[config.mk]
export PLATFORM = asap7
export DESIGN_NAME = jk_register_driver
export DESIGN_NICKNAME = d
export VERILOG_FILES = /design/src/rtl/jk_drv_pkg.sv /design/src/rtl/jk_excite_bit.sv /design/src/rtl/jk_register_driver.sv
export SDC_FILE = /design/constraint.sdc
export NUM_CORES = 1
export LEC_CHECK = 0
export ABC_AREA = 1
export CAP_MARGIN = 20
export CORE_UTILIZATION = 55
export CORNER = WC
export CTS_BUF_LIST = BUFx4_ASAP7_75t_R BUFx8_ASAP7_75t_R
export DETAILED_ROUTE_END_ITERATION = 6
export DONT_BUFFER_PORTS = 1
export PLACE_DENSITY = 0.8
export SLEW_MARGIN = 20
export SYNTH_ARGS = -nofsm -noshare
export SYNTH_HDL_FRONTEND = slang
export SYNTH_SLANG_ARGS = --single-unit
[constraint.sdc]
# times in ps, capacitances in fF
create_clock -name clk -period 720 [get_ports clk]
set_input_delay 108 -clock clk [delete_from_list [all_inputs] [get_ports clk]]
set_output_delay 108 -clock clk [all_outputs]
set_load 1 [all_outputs]
[src/rtl/jk_drv_pkg.sv]
// Shared types for the JK register driver: FSM states and per-bit excitation codes.
// Latency: none (types and a pure combinational helper only).
// Backpressure: not applicable.
package jk_drv_pkg;

    typedef enum logic [2:0] {
        ST_IDLE,
        ST_DRIVE,
        ST_SETTLE,
        ST_CHECK,
        ST_ERR
    } state_t;

    // Excitation code is packed as {j, k}
    typedef enum logic [1:0] {
        EXC_HOLD   = 2'b00,
        EXC_RESET  = 2'b01,
        EXC_SET    = 2'b10,
        EXC_TOGGLE = 2'b11
    } exc_t;

    // Choose the JK input pair that moves the current bit q to target.
    function automatic exc_t exc_code(input logic q, input logic target, input logic use_toggle);
        exc_t code;
        code = EXC_HOLD;
        if (q != target) begin
            if (use_toggle)
                code = EXC_TOGGLE;
            else if (target)
                code = EXC_SET;
            else
                code = EXC_RESET;
        end
        return code;
    endfunction

endpackage

[src/rtl/jk_excite_bit.sv]
// Single-bit JK excitation: maps current Q and desired value to a J/K pair.
// Latency: purely combinational.
// Backpressure: not applicable.
module jk_excite_bit
    import jk_drv_pkg::*;
(
    input  logic q,
    input  logic target,
    input  logic use_toggle,
    output logic j,
    output logic k
);

    exc_t code;

    // Look up the excitation code for this bit
    always_comb begin
        code = exc_code(q, target, use_toggle);
    end

    assign j = code[1];
    assign k = code[0];

endmodule

[src/rtl/jk_register_driver.sv]
// Drives an external JK register to a requested word, reads it back and re-drives on mismatch.
// Latency: transfer to done pulse is 3 cycles with changing bits, 2 cycles when nothing differs.
// Backpressure: tgt_ready is high only in IDLE; a failed verify after all retries parks in ERR until err_clr.
module jk_register_driver
    import jk_drv_pkg::*;
#(
    parameter int WIDTH      = 4,
    parameter int MAX_RETRY  = 2,
    parameter int USE_TOGGLE = 0
) (
    input  logic             clk,
    input  logic             rst_n,
    input  logic             tgt_valid,
    output logic             tgt_ready,
    input  logic [WIDTH-1:0] tgt_data,
    input  logic [WIDTH-1:0] q_fb,
    output logic [WIDTH-1:0] j,
    output logic [WIDTH-1:0] k,
    output logic             done,
    output logic             error,
    input  logic             err_clr
);

    localparam int RW = (MAX_RETRY < 1) ? 1 : $clog2(MAX_RETRY + 1);
    localparam logic [RW-1:0] RETRY_LIMIT = RW'(MAX_RETRY);

    state_t           state, state_nxt;
    logic [WIDTH-1:0] tgt_q, tgt_nxt;
    logic [WIDTH-1:0] j_q, j_nxt;
    logic [WIDTH-1:0] k_q, k_nxt;
    logic [RW-1:0]    retry_q, retry_nxt;
    logic             done_q, done_nxt;

    logic [WIDTH-1:0] exc_tgt;
    logic [WIDTH-1:0] exc_j;
    logic [WIDTH-1:0] exc_k;
    logic             transfer;
    logic             match;

    assign tgt_ready = (state == ST_IDLE);
    assign transfer  = tgt_valid && tgt_ready;
    assign match     = (q_fb == tgt_q);

    // In IDLE the excitation is computed against the word being offered so the
    // first drive can start on the transfer edge; afterwards against the latched target.
    assign exc_tgt = (state == ST_IDLE) ? tgt_data : tgt_q;

    for (genvar b = 0; b < WIDTH; b++) begin : g_excite
        jk_excite_bit u_excite (
            .q          (q_fb[b]),
            .target     (exc_tgt[b]),
            .use_toggle (USE_TOGGLE != 0),
            .j          (exc_j[b]),
            .k          (exc_k[b])
        );
    end

    // Next-state and next-output logic; j/k default to zero so they are only live in DRIVE
    always_comb begin
        state_nxt = state;
        tgt_nxt   = tgt_q;
        retry_nxt = retry_q;
        j_nxt     = '0;
        k_nxt     = '0;
        done_nxt  = 1'b0;
        case (state)
            ST_IDLE: begin
                if (transfer) begin
                    tgt_nxt   = tgt_data;
                    retry_nxt = '0;
                    if ((q_fb ^ tgt_data) != '0) begin
                        state_nxt = ST_DRIVE;
                        j_nxt     = exc_j;
                        k_nxt     = exc_k;
                    end else begin
                        state_nxt = ST_SETTLE;
                    end
                end
            end
            ST_DRIVE:  state_nxt = ST_SETTLE;
            ST_SETTLE: state_nxt = ST_CHECK;
            ST_CHECK: begin
                if (match) begin
                    state_nxt = ST_IDLE;
                    done_nxt  = 1'b1;
                end else if (retry_q < RETRY_LIMIT) begin
                    state_nxt = ST_DRIVE;
                    retry_nxt = retry_q + RW'(1);
                    j_nxt     = exc_j;
                    k_nxt     = exc_k;
                end else begin
                    state_nxt = ST_ERR;
                end
            end
            ST_ERR: begin
                if (err_clr)
                    state_nxt = ST_IDLE;
            end
            default: state_nxt = ST_IDLE;
        endcase
    end

    // State and registered outputs; reset clears j/k immediately so a drive cannot linger
    always_ff @(posedge clk or negedge rst_n) begin
        if (!rst_n) begin
            state   <= ST_IDLE;
            tgt_q   <= '0;
            j_q     <= '0;
            k_q     <= '0;
            retry_q <= '0;
            done_q  <= 1'b0;
        end else begin
            state   <= state_nxt;
            tgt_q   <= tgt_nxt;
            j_q     <= j_nxt;
            k_q     <= k_nxt;
            retry_q <= retry_nxt;
            done_q  <= done_nxt;
        end
    end

    assign j     = j_q;
    assign k     = k_q;
    assign done  = done_q;
    assign error = (state == ST_ERR);

endmodule

[asap7_excerpts/config.mk]
# From asap7/config.mk (excerpt)
# The design's config.mk overrides what is set with ?=.
export DONT_USE_CELLS          = *x1p*_ASAP7* *xp*_ASAP7*
export DONT_USE_CELLS          += SDF* ICG*
export IO_PLACER_H             ?= M4
export IO_PLACER_V             ?= M5
export MIN_ROUTING_LAYER       ?= M2
export MIN_CLK_ROUTING_LAYER   ?= M4
export MAX_ROUTING_LAYER       ?= M7
[asap7_excerpts/tech.lef]
# From asap7/lef/asap7_tech_1x_201209.lef (excerpt)
LAYER M1
  TYPE ROUTING ;
  DIRECTION VERTICAL ;
  PITCH 0.036 ;
  WIDTH 0.018 ;
END M1
LAYER M2
  TYPE ROUTING ;
  DIRECTION HORIZONTAL ;
  WIDTH 0.018 ;
  PITCH 0.045 0.036 ;
END M2
LAYER M3
  TYPE ROUTING ;
  DIRECTION VERTICAL ;
  PITCH 0.036 ;
  WIDTH 0.018 ;
END M3
LAYER M4
  TYPE ROUTING ;
  DIRECTION HORIZONTAL ;
  PITCH 0.048 ;
  WIDTH 0.024 ;
END M4
LAYER M5
  TYPE ROUTING ;
  DIRECTION VERTICAL ;
  PITCH 0.048 ;
  WIDTH 0.024 ;
END M5
LAYER M6
  TYPE ROUTING ;
  DIRECTION HORIZONTAL ;
  PITCH 0.064 ;
  WIDTH 0.032 ;
END M6
LAYER M7
  TYPE ROUTING ;
  DIRECTION VERTICAL ;
  PITCH 0.064 ;
  WIDTH 0.032 ;
  TYPE ROUTING ;
  DIRECTION VERTICAL ;
END M7
# From asap7/lef/asap7sc7p5t_28_R_1x_220121a.lef (excerpt)
SITE asap7sc7p5t
  CLASS CORE ;
  SIZE 0.054 BY 0.270 ;
END asap7sc7p5t
[asap7_excerpts/setRC.tcl]
# From asap7/setRC.tcl (excerpt)
# Resistance in kohm and capacitance in fF, per um of wire. Final timing uses extracted values instead.
set_layer_rc -layer M2 -resistance 4.62311E-02 -capacitance 1.84542E-01
set_layer_rc -layer M3 -resistance 3.63251E-02 -capacitance 1.53955E-01
set_layer_rc -layer M4 -resistance 2.03083E-02 -capacitance 1.89434E-01
set_layer_rc -layer M5 -resistance 1.93005E-02 -capacitance 1.71593E-01
set_layer_rc -layer M6 -resistance 1.18619E-02 -capacitance 1.76146E-01
set_layer_rc -layer M7 -resistance 1.25311E-02 -capacitance 1.47030E-01
set_wire_rc -signal -resistance 3.23151E-02 -capacitance 1.73323E-01
set_wire_rc -clock -resistance 5.13971E-02 -capacitance 1.44549E-01
[asap7_excerpts/cells.lib]
/* Parts of the Liberty data used for synthesis and timing (excerpt, values as in the source).
   Cells: for some kinds of gate, the type with the most instances after synthesis (run 1). It also
   covers part of the worst setup path after layout (run 1). Delay tables are given for some arcs of
   that path. Units and nominal conditions, the same in each file, are given once. Other cells,
   attributes and tables are omitted. */
/* asap7/lib/NLDM/asap7sc7p5t_INVBUF_RVT_SS_nldm_220122.lib.gz */
library (asap7sc7p5t_INVBUF_RVT_SS_nldm_211120) {
  delay_model : table_lookup;
  capacitive_load_unit (1,ff);
  leakage_power_unit : "1pW";
  time_unit : "1ps";
  voltage_unit : "1V";
  nom_temperature : 100;
  nom_voltage : 0.63;
  operating_conditions (PVT_0P63V_100C) {
    process : 1;
    temperature : 100;
    voltage : 0.63;
  }
  cell (INVx1_ASAP7_75t_R) {
    area : 0.04374;
    leakage_power () {
      value : 707.158;
    }
    pin (Y) {
      direction : output;
      function : "!A";
    }
    pin (A) {
      direction : input;
      capacitance : 0.578766;
    }
  }
}
/* asap7/lib/NLDM/asap7sc7p5t_SEQ_RVT_SS_nldm_220123.lib */
library (asap7sc7p5t_SEQ_RVT_SS_nldm_220123) {
  lu_table_template (delay_template_7x7) {
    variable_1 : input_net_transition;
    variable_2 : total_output_net_capacitance;
  }
  cell (DFFASRHQNx1_ASAP7_75t_R) {
    area : 0.37908;
    leakage_power () {
      value : 4004.39;
    }
    pin (QN) {
      direction : output;
      function : "IQN";
      timing () {
        related_pin : "CLK";
        timing_sense : non_unate;
        timing_type : rising_edge;
        cell_rise (delay_template_7x7) {
          index_1 ("5, 10, 20, 40, 80, 160, 320");
          index_2 ("0.72, 1.44, 2.88, 5.76, 11.52, 23.04, 46.08");
          values ( \
            "75.4111, 83.5419, 97.0244, 119.339, 158.132, 232.379, 380.235", \
            "77.2531, 85.3986, 98.8772, 121.191, 159.987, 234.236, 382.081", \
            "80.9714, 89.1247, 102.605, 124.919, 163.711, 237.961, 385.814", \
            "87.9139, 96.0466, 109.524, 131.846, 170.7, 245.036, 392.446", \
            "98.813, 106.946, 120.426, 142.748, 181.592, 255.913, 403.476", \
            "114.235, 122.371, 135.837, 158.144, 196.988, 271.286, 418.959", \
            "135.732, 143.872, 157.338, 179.663, 218.5, 292.651, 440.443" \
          );
        }
      }
    }
    pin (CLK) {
      direction : input;
      capacitance : 0.433982;
    }
    pin (D) {
      direction : input;
      capacitance : 0.527811;
    }
    pin (RESETN) {
      direction : input;
      capacitance : 0.704025;
    }
    pin (SETN) {
      direction : input;
      capacitance : 1.02641;
    }
    ff (IQN,IQNN) {
      clear : "!SETN";
      clocked_on : "CLK";
      next_state : "!D";
      preset : "!RESETN";
    }
  }
}
/* asap7/lib/NLDM/asap7sc7p5t_SIMPLE_RVT_SS_nldm_211120.lib.gz */
library (asap7sc7p5t_SIMPLE_RVT_SS_nldm_211120) {
  lu_table_template (delay_template_7x7_x1) {
    variable_1 : input_net_transition;
    variable_2 : total_output_net_capacitance;
  }
  cell (AND3x4_ASAP7_75t_R) {
    area : 0.20412;
    pin (Y) {
      direction : output;
      function : "(A * B * C)";
      timing () {
        related_pin : "A";
        timing_sense : positive_unate;
        timing_type : combinational;
        cell_rise (delay_template_7x7_x1) {
          index_1 ("5, 10, 20, 40, 80, 160, 320");
          index_2 ("2.88, 5.76, 11.52, 23.04, 46.08, 92.16, 184.32");
          values ( \
            "36.4995, 43.0577, 54.061, 73.6889, 111.198, 185.436, 333.536", \
            "37.8212, 44.3988, 55.4637, 75.0164, 112.531, 186.768, 335.036", \
            "40.7052, 47.2718, 58.257, 77.8982, 115.414, 189.665, 337.769", \
            "46.9814, 53.5796, 64.6785, 84.1528, 121.75, 195.992, 344.094", \
            "57.0267, 63.645, 74.8186, 94.5297, 132.172, 206.408, 354.513", \
            "70.5323, 77.2831, 88.5076, 108.373, 146.299, 220.608, 368.691", \
            "88.0624, 95.445, 106.935, 126.903, 164.638, 239.331, 387.71" \
          );
        }
      }
    }
    pin (A) {
      direction : input;
      capacitance : 0.929651;
    }
    pin (B) {
      direction : input;
      capacitance : 0.88764;
    }
    pin (C) {
      direction : input;
      capacitance : 0.919501;
    }
  }
  cell (NAND2x1_ASAP7_75t_R) {
    area : 0.08748;
    leakage_power () {
      value : 1019.9;
    }
    pin (Y) {
      direction : output;
      function : "(!A) + (!B)";
    }
    pin (A) {
      direction : input;
      capacitance : 0.924899;
    }
    pin (B) {
      direction : input;
      capacitance : 0.924444;
    }
  }
  cell (NOR2x1_ASAP7_75t_R) {
    area : 0.08748;
    leakage_power () {
      value : 1352.53;
    }
    pin (Y) {
      direction : output;
      function : "(!A * !B)";
    }
    pin (A) {
      direction : input;
      capacitance : 0.940205;
    }
    pin (B) {
      direction : input;
      capacitance : 0.955654;
    }
  }
}
# The excerpt's cells in the synthesized netlist (run 1)

Instances and area:

| cell                          | number | total area (um^2) |
|---|---|---|
| INVx1                         | 24     | 1.050 |
| NAND2x1                       | 21     | 1.837 |
| DFFASRHQNx1                   | 18     | 6.823 |
| NOR2x1                        | 17     | 1.487 |
| AND3x4                        | 1      | 0.204 |
| types not in the excerpt (22) | 60     | 7.815 |
| all cells                     | 141    | 19.216 |

# Cell delays on the worst setup path of the routed design (run 1)

Loads are pin plus wire capacitance. Wire resistance can move a delay away from a plain table lookup.

Path type: register to output
Launch clock arrival: 71.2 ps

Arcs:

| cell        | timing arc | edges        | input wire delay (ps) | slew at the input (ps) | load capacitance (fF) | arc delay (ps) |
|---|---|---|---|---|---|---|
| DFFASRHQNx1 | CLK to QN  | rise to rise | 0.0                   | 28.8                   | 7.41                  | 138.6 |
| AND3x4      | A to Y     | rise to rise | 1.0                   | 127.4                  | 14.26                 | 86.2 |

Data arrival time: 301.0 ps
Data required time: 612.0 ps
Setup slack: 311.0 ps

==> results.toml, run 1 <==
[pwr]
switching_share = 0.486
seq_power_share = 0.289
power_frac_comb = 0.618
peakVddDrop_mv = 3.85
leakagePower_uw = 0.169
clkPwrFrac = 0.093
p_int_uw = 67.9
powerDensity_mw_per_mm2 = 6340
power_switching_uw = 64.3

[layout]
n_antenna_cell = 0
syn_to_final_growth_pct = 8.73
nets = 173
drive_above_1_share = 0.239
fin_area_sq_um = 20.9
fillers = 174
register_area_sq_um = 6.82
multiInputGateArea_sq_um = 10.5

[clocking]
clk_latency_ps = 72
cts.sinks = 18
cts_buffer_depth = 2
tritoncts = "built"
cts_max_level = 1
root_buffer = "BUFx4"
numCtsBuffers = 3
clk_pin_slew_worst_paths_ps = 29
cts_setup_buffers = 0

[worst_setup_path]
r2r_end = "retry_q[0]"
rr_startpoint = "state[2]"
worstPathArrival_ps = 301
worstSetupStartpointType = "register"
path_cells = "AND3x4"
path_class = "reg -> out"
cp_slowest_cell = "DFFASRHQNx1"
r2r_setup_slack_ps = 319
endpoint_kind = "output port"
critPathMaxStageDelay_ps = 139
cp_max_fo = 12
cp.required_ps = 612
reg2regPathDepth = 6
cp_top_family = "flip-flops"
crit_buf_inv = 0

[drt]
wl_m3_um = 140
drtAntennaViolNets = 0
drcViolationCount = 0
wl_per_cell_um = 1.39
drt_iter0_markers = 8
via_per_inst = 5.41
dr_wl_m4_um = 27
m2_length_um = 96
routed_wl_um = 279
highest_layer = "M5"
vias = 1088
first_pass_iters = 2

[yosys]
ys_seq_elements = 18
syn_avg_cell_area_sq_um = 0.136
ys_warn_count = 1
synthTopCellsByArea = "DFFASRHQNx1 (36%), NAND2x1 (9.6%), NOR2x1 (7.7%), XOR2x2 (6.7%), AOI21x1 (6.1%)"
synth_cell_type_count = 27
synth_area_sq_um = 19.2
yosys.area.top_type = "DFFASRHQNx1"
yosysSeqAreaShare = 0.355
synth_top_cell_area_share = 0.355
syn_inst = 141

[run]
drv_cap = 0

[floorplanning]
ioPinCount = 23
initial_utilization = 0.581
die-area_sq_um = 62.6
die_y_um = 7.91
core_area_sq_um = 33.1
rows = 21
dieWidth_um = 7.91

[min_path]
min_path_type = "in -> reg"
min-delay-start = "tgt_data[0]"
hold_depth = 1
whs_endpoint = "tgt_q[0]"

[grt]
grt_max_degree = 19
grt_pass1_vias = 1102
grt_usage = 0.0600
grt_pass1_wl_um = 466
overflow = 0

[timing]
period_share = 0.568
setup_violations = 0
min_period_ps = 409
hold_ws_ps = 43.9
relSlewSlack = 0.388
slew_viol_final = 0
tightest_slew_ps = 196
fin_worst_skew_ps = 3.20
hold_violations = 0
fin_setup_tns_ps = 0
grt_setup_unrepaired = "false"
max_freq_mhz = 2450

[place]
gp_congestion = 0.479
dp_hpwl_um = 238
placed_cell_area_sq_um = 20.5
io_buffers = 0

[outcome]
status = "finished, final reports clean"
per-stage QoR:
step,total power (uW),std cells,utilization,setup slack [ps]
floorplan,121,158,-,361
global placement,119,197,0.620,326
detailed placement,120,197,0.620,317
CTS,133,201,0.632,311
global route,138,201,0.632,306
finish,132,201,0.632,311
synth_stat cells:
library cell,instances
AND2x2,1
AND2x4,1
AND3x1,2
AND3x4,1
AND4x1,1
AO21x1,3
AO21x2,4
AOI21x1,10
BUFx12f,2
BUFx6f,1
DFFASRHQNx1,18
INVx1,24
INVx2,1
INVx3,1
NAND2x1,21
NAND2x2,7
NAND3x1,1
NAND3x2,1
NOR2x1,17
NOR2x2,3
OA21x2,4
OAI21x1,4
OAI22x1,1
OR3x1,1
TIEHIx1,1
XNOR2x2,2
XOR2x2,8
flip-flops by register name (all words and copies together) (netlist names):
register and count:
retry_q 2, tgt_q 4, j 4, done 1, k 4, state 3
cell usage in the layout (no fill, tap or decap), drive strengths merged:
cell type,netlist,final
AND2,2,2
AND4,1,1
NAND2,28,28
AO21,7,7
OAI22,1,1
AOI21,10,10
OR3,1,1
INV,26,26
XOR2,8,8
NOR2,20,20
NAND3,2,2
AND3,3,3
TIEHI,1,18
BUF,3,4
XNOR2,2,2
OAI21,4,4
OA21,4,4
DFFASRHQN,18,18
cell families after synthesis:
family,share of synthesized area
and+or+nand+nor,0.314
DFF,0.355
xor gates and xnor gates,0.0835
AOI/OAI and AO/OA,0.149
other,0.00228
buffers and inverters,0.0964
how the worst max path moves through the flow:
stage                        start    endpoint  slack [ps]  cells past startpoint
final                     state[1]   tgt_ready         311                      1
after global routing      state[2]  retry_q[0]         306                      6
after CTS                 state[1]   tgt_ready         311                      1
after detailed placement  state[2]  retry_q[0]         317                      6
after global placement    state[2]  retry_q[0]         326                      6
after floorplan           state[1]  retry_q[0]         361                      7
per-layer routing:
| metal | vias to the layer above | global-route usage |
|---|---|---|
| M1 | 445 | - |
| M2 | 585 | 0.114 |
| M3 | 43 | 0.129 |
| M4 | 15 | 0.0275 |
| M5 | 0 | 0.0229 |
| M6 | 0 | 0 |
| M7 | - | 0 |
power by group through the flow:
stage,Clock [uW],Combinational [uW],Sequential (uW)
2_1_floorplan,0,83.2,37.7
3_3_place_gp,0,80.5,38.3
3_5_place_dp,0,81.7,38.8
4_1_cts,12.7,82.3,38.2
5_1_grt,13.2,86.1,38.8
6_report,12.3,81.9,38.2
area by class of cell:
| class | count | area share |
|---|---|---|
| Tap cell | 42 | 0.0586 |
| Sequential cell | 18 | 0.327 |
| Inverter | 26 | 0.0565 |
| Tie cell | 18 | 0.0377 |
| Timing Repair Buffer | 1 | 0.00349 |
| Clock buffer | 3 | 0.0147 |
| Multi-Input combinational cell | 93 | 0.502 |
what timing repair did:
action	CTS	global route
endpoints found under the setup margin	0	0
hold endpoints to repair	18	0
hold buffers	1	0
gates resized for setup	0	0
No activity file was read; power rests on OpenSTA's default activity.
==> run 2, diff against run 1 <==
==> constraint.sdc (replaced) <==
# times in ps, capacitances in fF
create_clock -name clk -period 400 [get_ports clk]
set_input_delay 60 -clock clk [delete_from_list [all_inputs] [get_ports clk]]
set_output_delay 60 -clock clk [all_outputs]
set_load 1 [all_outputs]
==> run 2 against run 1 <==
Effect of this change: hold slack worse by 41 ps; clock skew hardly changed; routed wire length is 2.5% lower; sequential share of layout area is 1.1 points lower; critical endpoint is now tgt_q[0]; largest cell class unchanged; largest power group unchanged.
==> results.toml, run 2 (synthesis gave the netlist of run 1 again) <==
[clocking]
cts_buffer_depth = 2
cts_setup_buffers = 0
numCtsBuffers = 3
tritoncts = "built"
root_buffer = "BUFx4"
cts.sinks = 18
clk_latency_ps = 72
cts_max_level = 1
clk_pin_slew_worst_paths_ps = 30

[layout]
register_area_sq_um = 6.82
final_common_cell = "INVx1"
syn_to_final_growth_pct = 12.7
final_cell_mix = "INVx1 (24), NAND2x1 (21), DFFASRHQNx1 (18), TIEHIx1 (18), NOR2x1 (17)"
instances_no_fill = 211
drive_above_1_share = 0.284
n_antenna_cell = 0
fillers = 177
nets = 183
multiInputGateArea_sq_um = 10.5

[drt]
wl_per_cell_um = 1.29
drcViolationCount = 0
routed_wl_um = 272
first_pass_iters = 3
drt_iter0_markers = 11
via_per_inst = 5.39
vias = 1138
drtAntennaViolNets = 0

[worst_setup_path]
rr_startpoint = "state[0]"
worstPathArrival_ps = 428
cp.required_ps = 444
path_class = "reg -> reg"
crit_start = "state[0]"
endpoint_kind = "register"
reg2regPathDepth = 6
worstSetupStartpointType = "register"
cp_max_fo = 10

[floorplanning]
initial_utilization = 0.581
die_y_um = 7.91
dieWidth_um = 7.91
die-area_sq_um = 62.6
rows = 21
ioPinCount = 23
core_area_sq_um = 33.1

[place]
pre_cts_slack_ps = 18.8
dp_hpwl_um = 230
dp_cells = 201
gp_congestion = 0.480
io_buffers = 0

[timing]
slew_viol_final = 0
tightest_slew_ps = 118
max_freq_mhz = 2600
fin_worst_skew_ps = 3.17
hold_violations = 0
relSlewSlack = 0.633
min_period_ps = 384
grt_setup_unrepaired = "false"
setup_violations = 0
period_share = 0.960
worst_slack_ps = 15.9
fin_setup_tns_ps = 0

[min_path]
min-delay-start = "q_fb[1]"
hold_depth = 3
min_path_type = "in -> reg"

[run]
drv_cap = 0

[pwr]
power_switching_uw = 116
seq_power_share = 0.280
powerDensity_mw_per_mm2 = 11200
clkPwrFrac = 0.093
switching_share = 0.478
leakagePower_uw = 0.181
p_int_uw = 126
power_frac_comb = 0.627
peakVddDrop_mv = 6.81

[grt]
grt_usage = 0.0589
grt_max_degree = 19
grt_pass1_vias = 1091
overflow = 0
grt_pass1_wl_um = 460

[outcome]
status = "finished, final reports clean"
-- run 2: per-layer routing --
metal | routed length (um) | track usage | up-vias
M1 | - | - | 465
M2 | 98 | 0.126 | 610
M3 | 135 | 0.118 | 48
M4 | 25 | 0.0234 | 15
M5 | 12 | 0.0214 | 0
M6 | 0 | 0 | 0
M7 | 0 | 0 | -
-- run 2: cell type report --
cell class | instances | area share
sequential | 18 | 0.315
tap | 42 | 0.0566
clock buffer | 3 | 0.0141
tie | 18 | 0.0364
timing repair buffer | 11 | 0.0384
inverter | 26 | 0.0545
multi-input combinational | 93 | 0.485
-- run 2: power by group through the flow --
stage | clock network [uW] | logic, uW | registers (uW)
6_report | 22.5 | 152 | 67.7
5_1_grt | 24.0 | 160 | 68.8
4_1_cts | 23.0 | 153 | 67.8
3_5_place_dp | 0 | 151 | 68.8
3_3_place_gp | 0 | 149 | 68.2
2_1_floorplan | 0 | 150 | 67.8
-- run 2: worst paths after layout --
path / slack (ps) / end
max: 16 / tgt_q[0]
min: 3 / j[1]
max reg2reg: 16 / tgt_q[0]
min reg2reg: 123 / retry_q[0]
max in group asynchronous: 349 / tgt_q[0]
min in group asynchronous: 21 / done
-- run 2: through the flow --
step                      utilization  power (uW)  area, sq um  hold WS (ps)
final                           0.655         242         21.7          3.23
after global routing            0.655         253         21.7          4.25
after CTS                       0.655         244         21.7          2.88
after detailed placement        0.630         220         20.8          32.2
after global placement          0.630         218         20.8          32.2
after floorplan                     -         217         20.0          31.8
-- run 2: worst max-delay path: stages (launching register included) --
cell and delay (ps):
DFFASRHQNx1 133, AND2x4 53, NAND2x2 35, NOR2x2 36, BUFx3 50, NOR2x1 20, AO21x2 27
-- run 2: repair_timing --
item | in CTS | in global routing
hold buffers | 7 | 0
endpoints found under the hold margin | 23 | 0
resized for setup | 0 | 0
==> run 3, diff against run 2 <==
--- a/config.mk
+++ b/config.mk
@@ -7,12 +7,14 @@
 export LEC_CHECK = 0
 export ABC_AREA = 1
 export CAP_MARGIN = 20
-export CORE_UTILIZATION = 55
+export CELL_PAD_IN_SITES_DETAIL_PLACEMENT = 0
+export CELL_PAD_IN_SITES_GLOBAL_PLACEMENT = 1
+export CORE_UTILIZATION = 35
 export CORNER = WC
 export CTS_BUF_LIST = BUFx4_ASAP7_75t_R BUFx8_ASAP7_75t_R
 export DETAILED_ROUTE_END_ITERATION = 6
 export DONT_BUFFER_PORTS = 1
-export PLACE_DENSITY = 0.8
+export PLACE_DENSITY = 0.68
 export SLEW_MARGIN = 20
 export SYNTH_ARGS = -nofsm -noshare
 export SYNTH_HDL_FRONTEND = slang
==> run 3 against run 2 <==
Effect of this change: clock power increased by 36%; critical path depth unchanged; combinational power rose by 9%; core utilization shrank 23 points; cell area up 4.4%; global-route usage shrank 1.2 points; first-iteration DRC count is 27% higher; die area rose by 41%; worst setup slack better by 8.8 ps; via count up 3.3%; critical path type unchanged; largest power group unchanged.
==> results.toml, run 3 (synthesis gave the netlist of run 1 again) <==
[layout]
drive_above_1_share = 0.309
n_antenna_cell = 0
syn_to_final_growth_pct = 17.7
instances_no_fill = 229
fillers = 296
final_cell_mix = "INVx1 (24), NAND2x1 (21), DFFASRHQNx1 (18), TIEHIx1 (18), NOR2x1 (17)"
nets = 188
final_common_cell = "INVx1"

[timing]
relSlewSlack = 0.611
fin_worst_skew_ps = 3.32
period_share = 0.938
max_freq_mhz = 2660
fin_setup_tns_ps = 0
hold_violations = 0
setup_violations = 0
min_period_ps = 375
tightest_slew_ps = 124
slew_viol_final = 0
grt_setup_unrepaired = "false"

[clocking]
clk_pin_slew_worst_paths_ps = 32
cts_buffer_depth = 2
numCtsBuffers = 3
cts_max_level = 1
clk_latency_ps = 73
tritoncts = "built"
root_buffer = "BUFx4"
cts.sinks = 18

[floorplanning]
dieWidth_um = 9.41
die_y_um = 9.41
ioPinCount = 23
die-area_sq_um = 88.5
core_area_sq_um = 53.5
rows = 27
initial_utilization = 0.359

[min_path]
hold_depth = 3
min_path_type = "in -> reg"

[drt]
via_per_inst = 5.14
vias = 1176
drcViolationCount = 0
drtAntennaViolNets = 0
wl_per_cell_um = 1.32
first_pass_iters = 2
drt_iter0_markers = 14
routed_wl_um = 303

[worst_setup_path]
worstPathArrival_ps = 422
worstSetupStartpointType = "register"
critPathMaxStageDelay_ps = 110
path_cells = "BUFx2, NAND2x2, NOR2x2, BUFx3, NOR2x1, AO21x2"
cp_slowest_cell = "DFFASRHQNx1"
cp.depth = 6
crit_buf_inv = 2
cp_top_family = "flip-flops"
path_class = "reg -> reg"
cp.required_ps = 446
reg2regPathDepth = 6
cp_max_fo = 8
endpoint_kind = "register"

[pwr]
peakVddDrop_mv = 1.99
powerDensity_mw_per_mm2 = 11300
leakagePower_uw = 0.191

[place]
io_buffers = 0
dp_cells = 216
dp_hpwl_um = 254
gp_congestion = 0.487

[outcome]
status = "finished, final reports clean"

[grt]
grt_pass1_wl_um = 523
overflow = 0
grt_usage = 0.0471
grt_pass1_vias = 1154
grt_max_degree = 19

[run]
drv_cap = 0
[run 3: tightest hold or removal path, delay by kind of cell]
kind             cells  cell delay (ps)
AND/OR/NAND/NOR      2               29
AO/OA/AOI/OAI        1               12
[run 3: area by class of cell]
class	count	area [sq um]	area share
multi-input combinational	93	10.5	0.464
inverter	26	1.18	0.0522
timing repair buffer	16	1.27	0.0561
clock buffer	4	0.481	0.0213
tie	18	0.787	0.0348
tap	54	1.57	0.0696
sequential	18	6.82	0.302
[run 3: final timing paths]
kind | start | to | slack [ps]
max | state[1] | tgt_q[1] | 25
min | q_fb[3] | j[3] | 2
max reg2reg | state[1] | tgt_q[1] | 25
min reg2reg | retry_q[0] | retry_q[0] | 123
max in group asynchronous | rst_n | tgt_q[0] | 348
min in group asynchronous | rst_n | k[3] | 21
[run 3: routing by layer]
| metal | global-route usage | up-vias | wire length [um] |
|---|---|---|---|
| M1 | - | 476 | - |
| M7 | 0 | - | 0 |
| M2 | 0.0945 | 635 | 108 |
| M6 | 0 | 0 | 0 |
| M3 | 0.0961 | 48 | 154 |
| M4 | 0.0154 | 17 | 21 |
| M5 | 0.0239 | 0 | 19 |
[run 3: repair_timing]
item / 4_1_cts / 5_1_grt
endpoints found under the hold margin: 24 / 0
resized for setup: 0 / 0
setup buffers: 0 / 1
hold buffers: 8 / 0
setup endpoints to repair: 0 / 1
[run 3: stage by stage]
step | cell area, sq um | total power (uW) | hold WS [ps] | util | worst slack (ps)
after detailed placement | 21.4 | 224 | 32.4 | 0.400 | 14.6
after global placement | 21.4 | 223 | 32.5 | 0.400 | 25.2
after CTS | 22.5 | 256 | 1.21 | 0.420 | 11.8
after floorplan | 20.0 | 217 | 31.8 | - | 40.8
after global routing | 22.6 | 270 | 2.20 | 0.422 | 10.9
final | 22.6 | 256 | 1.70 | 0.422 | 24.7
[run 3: where the power goes]
part | leakage (uW) | switching (uW) | internal (uW)
logic | 0.146 | 95.7 | 69.2
clock network | 0.00825 | 13.4 | 17.1
registers | 0.0367 | 9.01 | 51.8
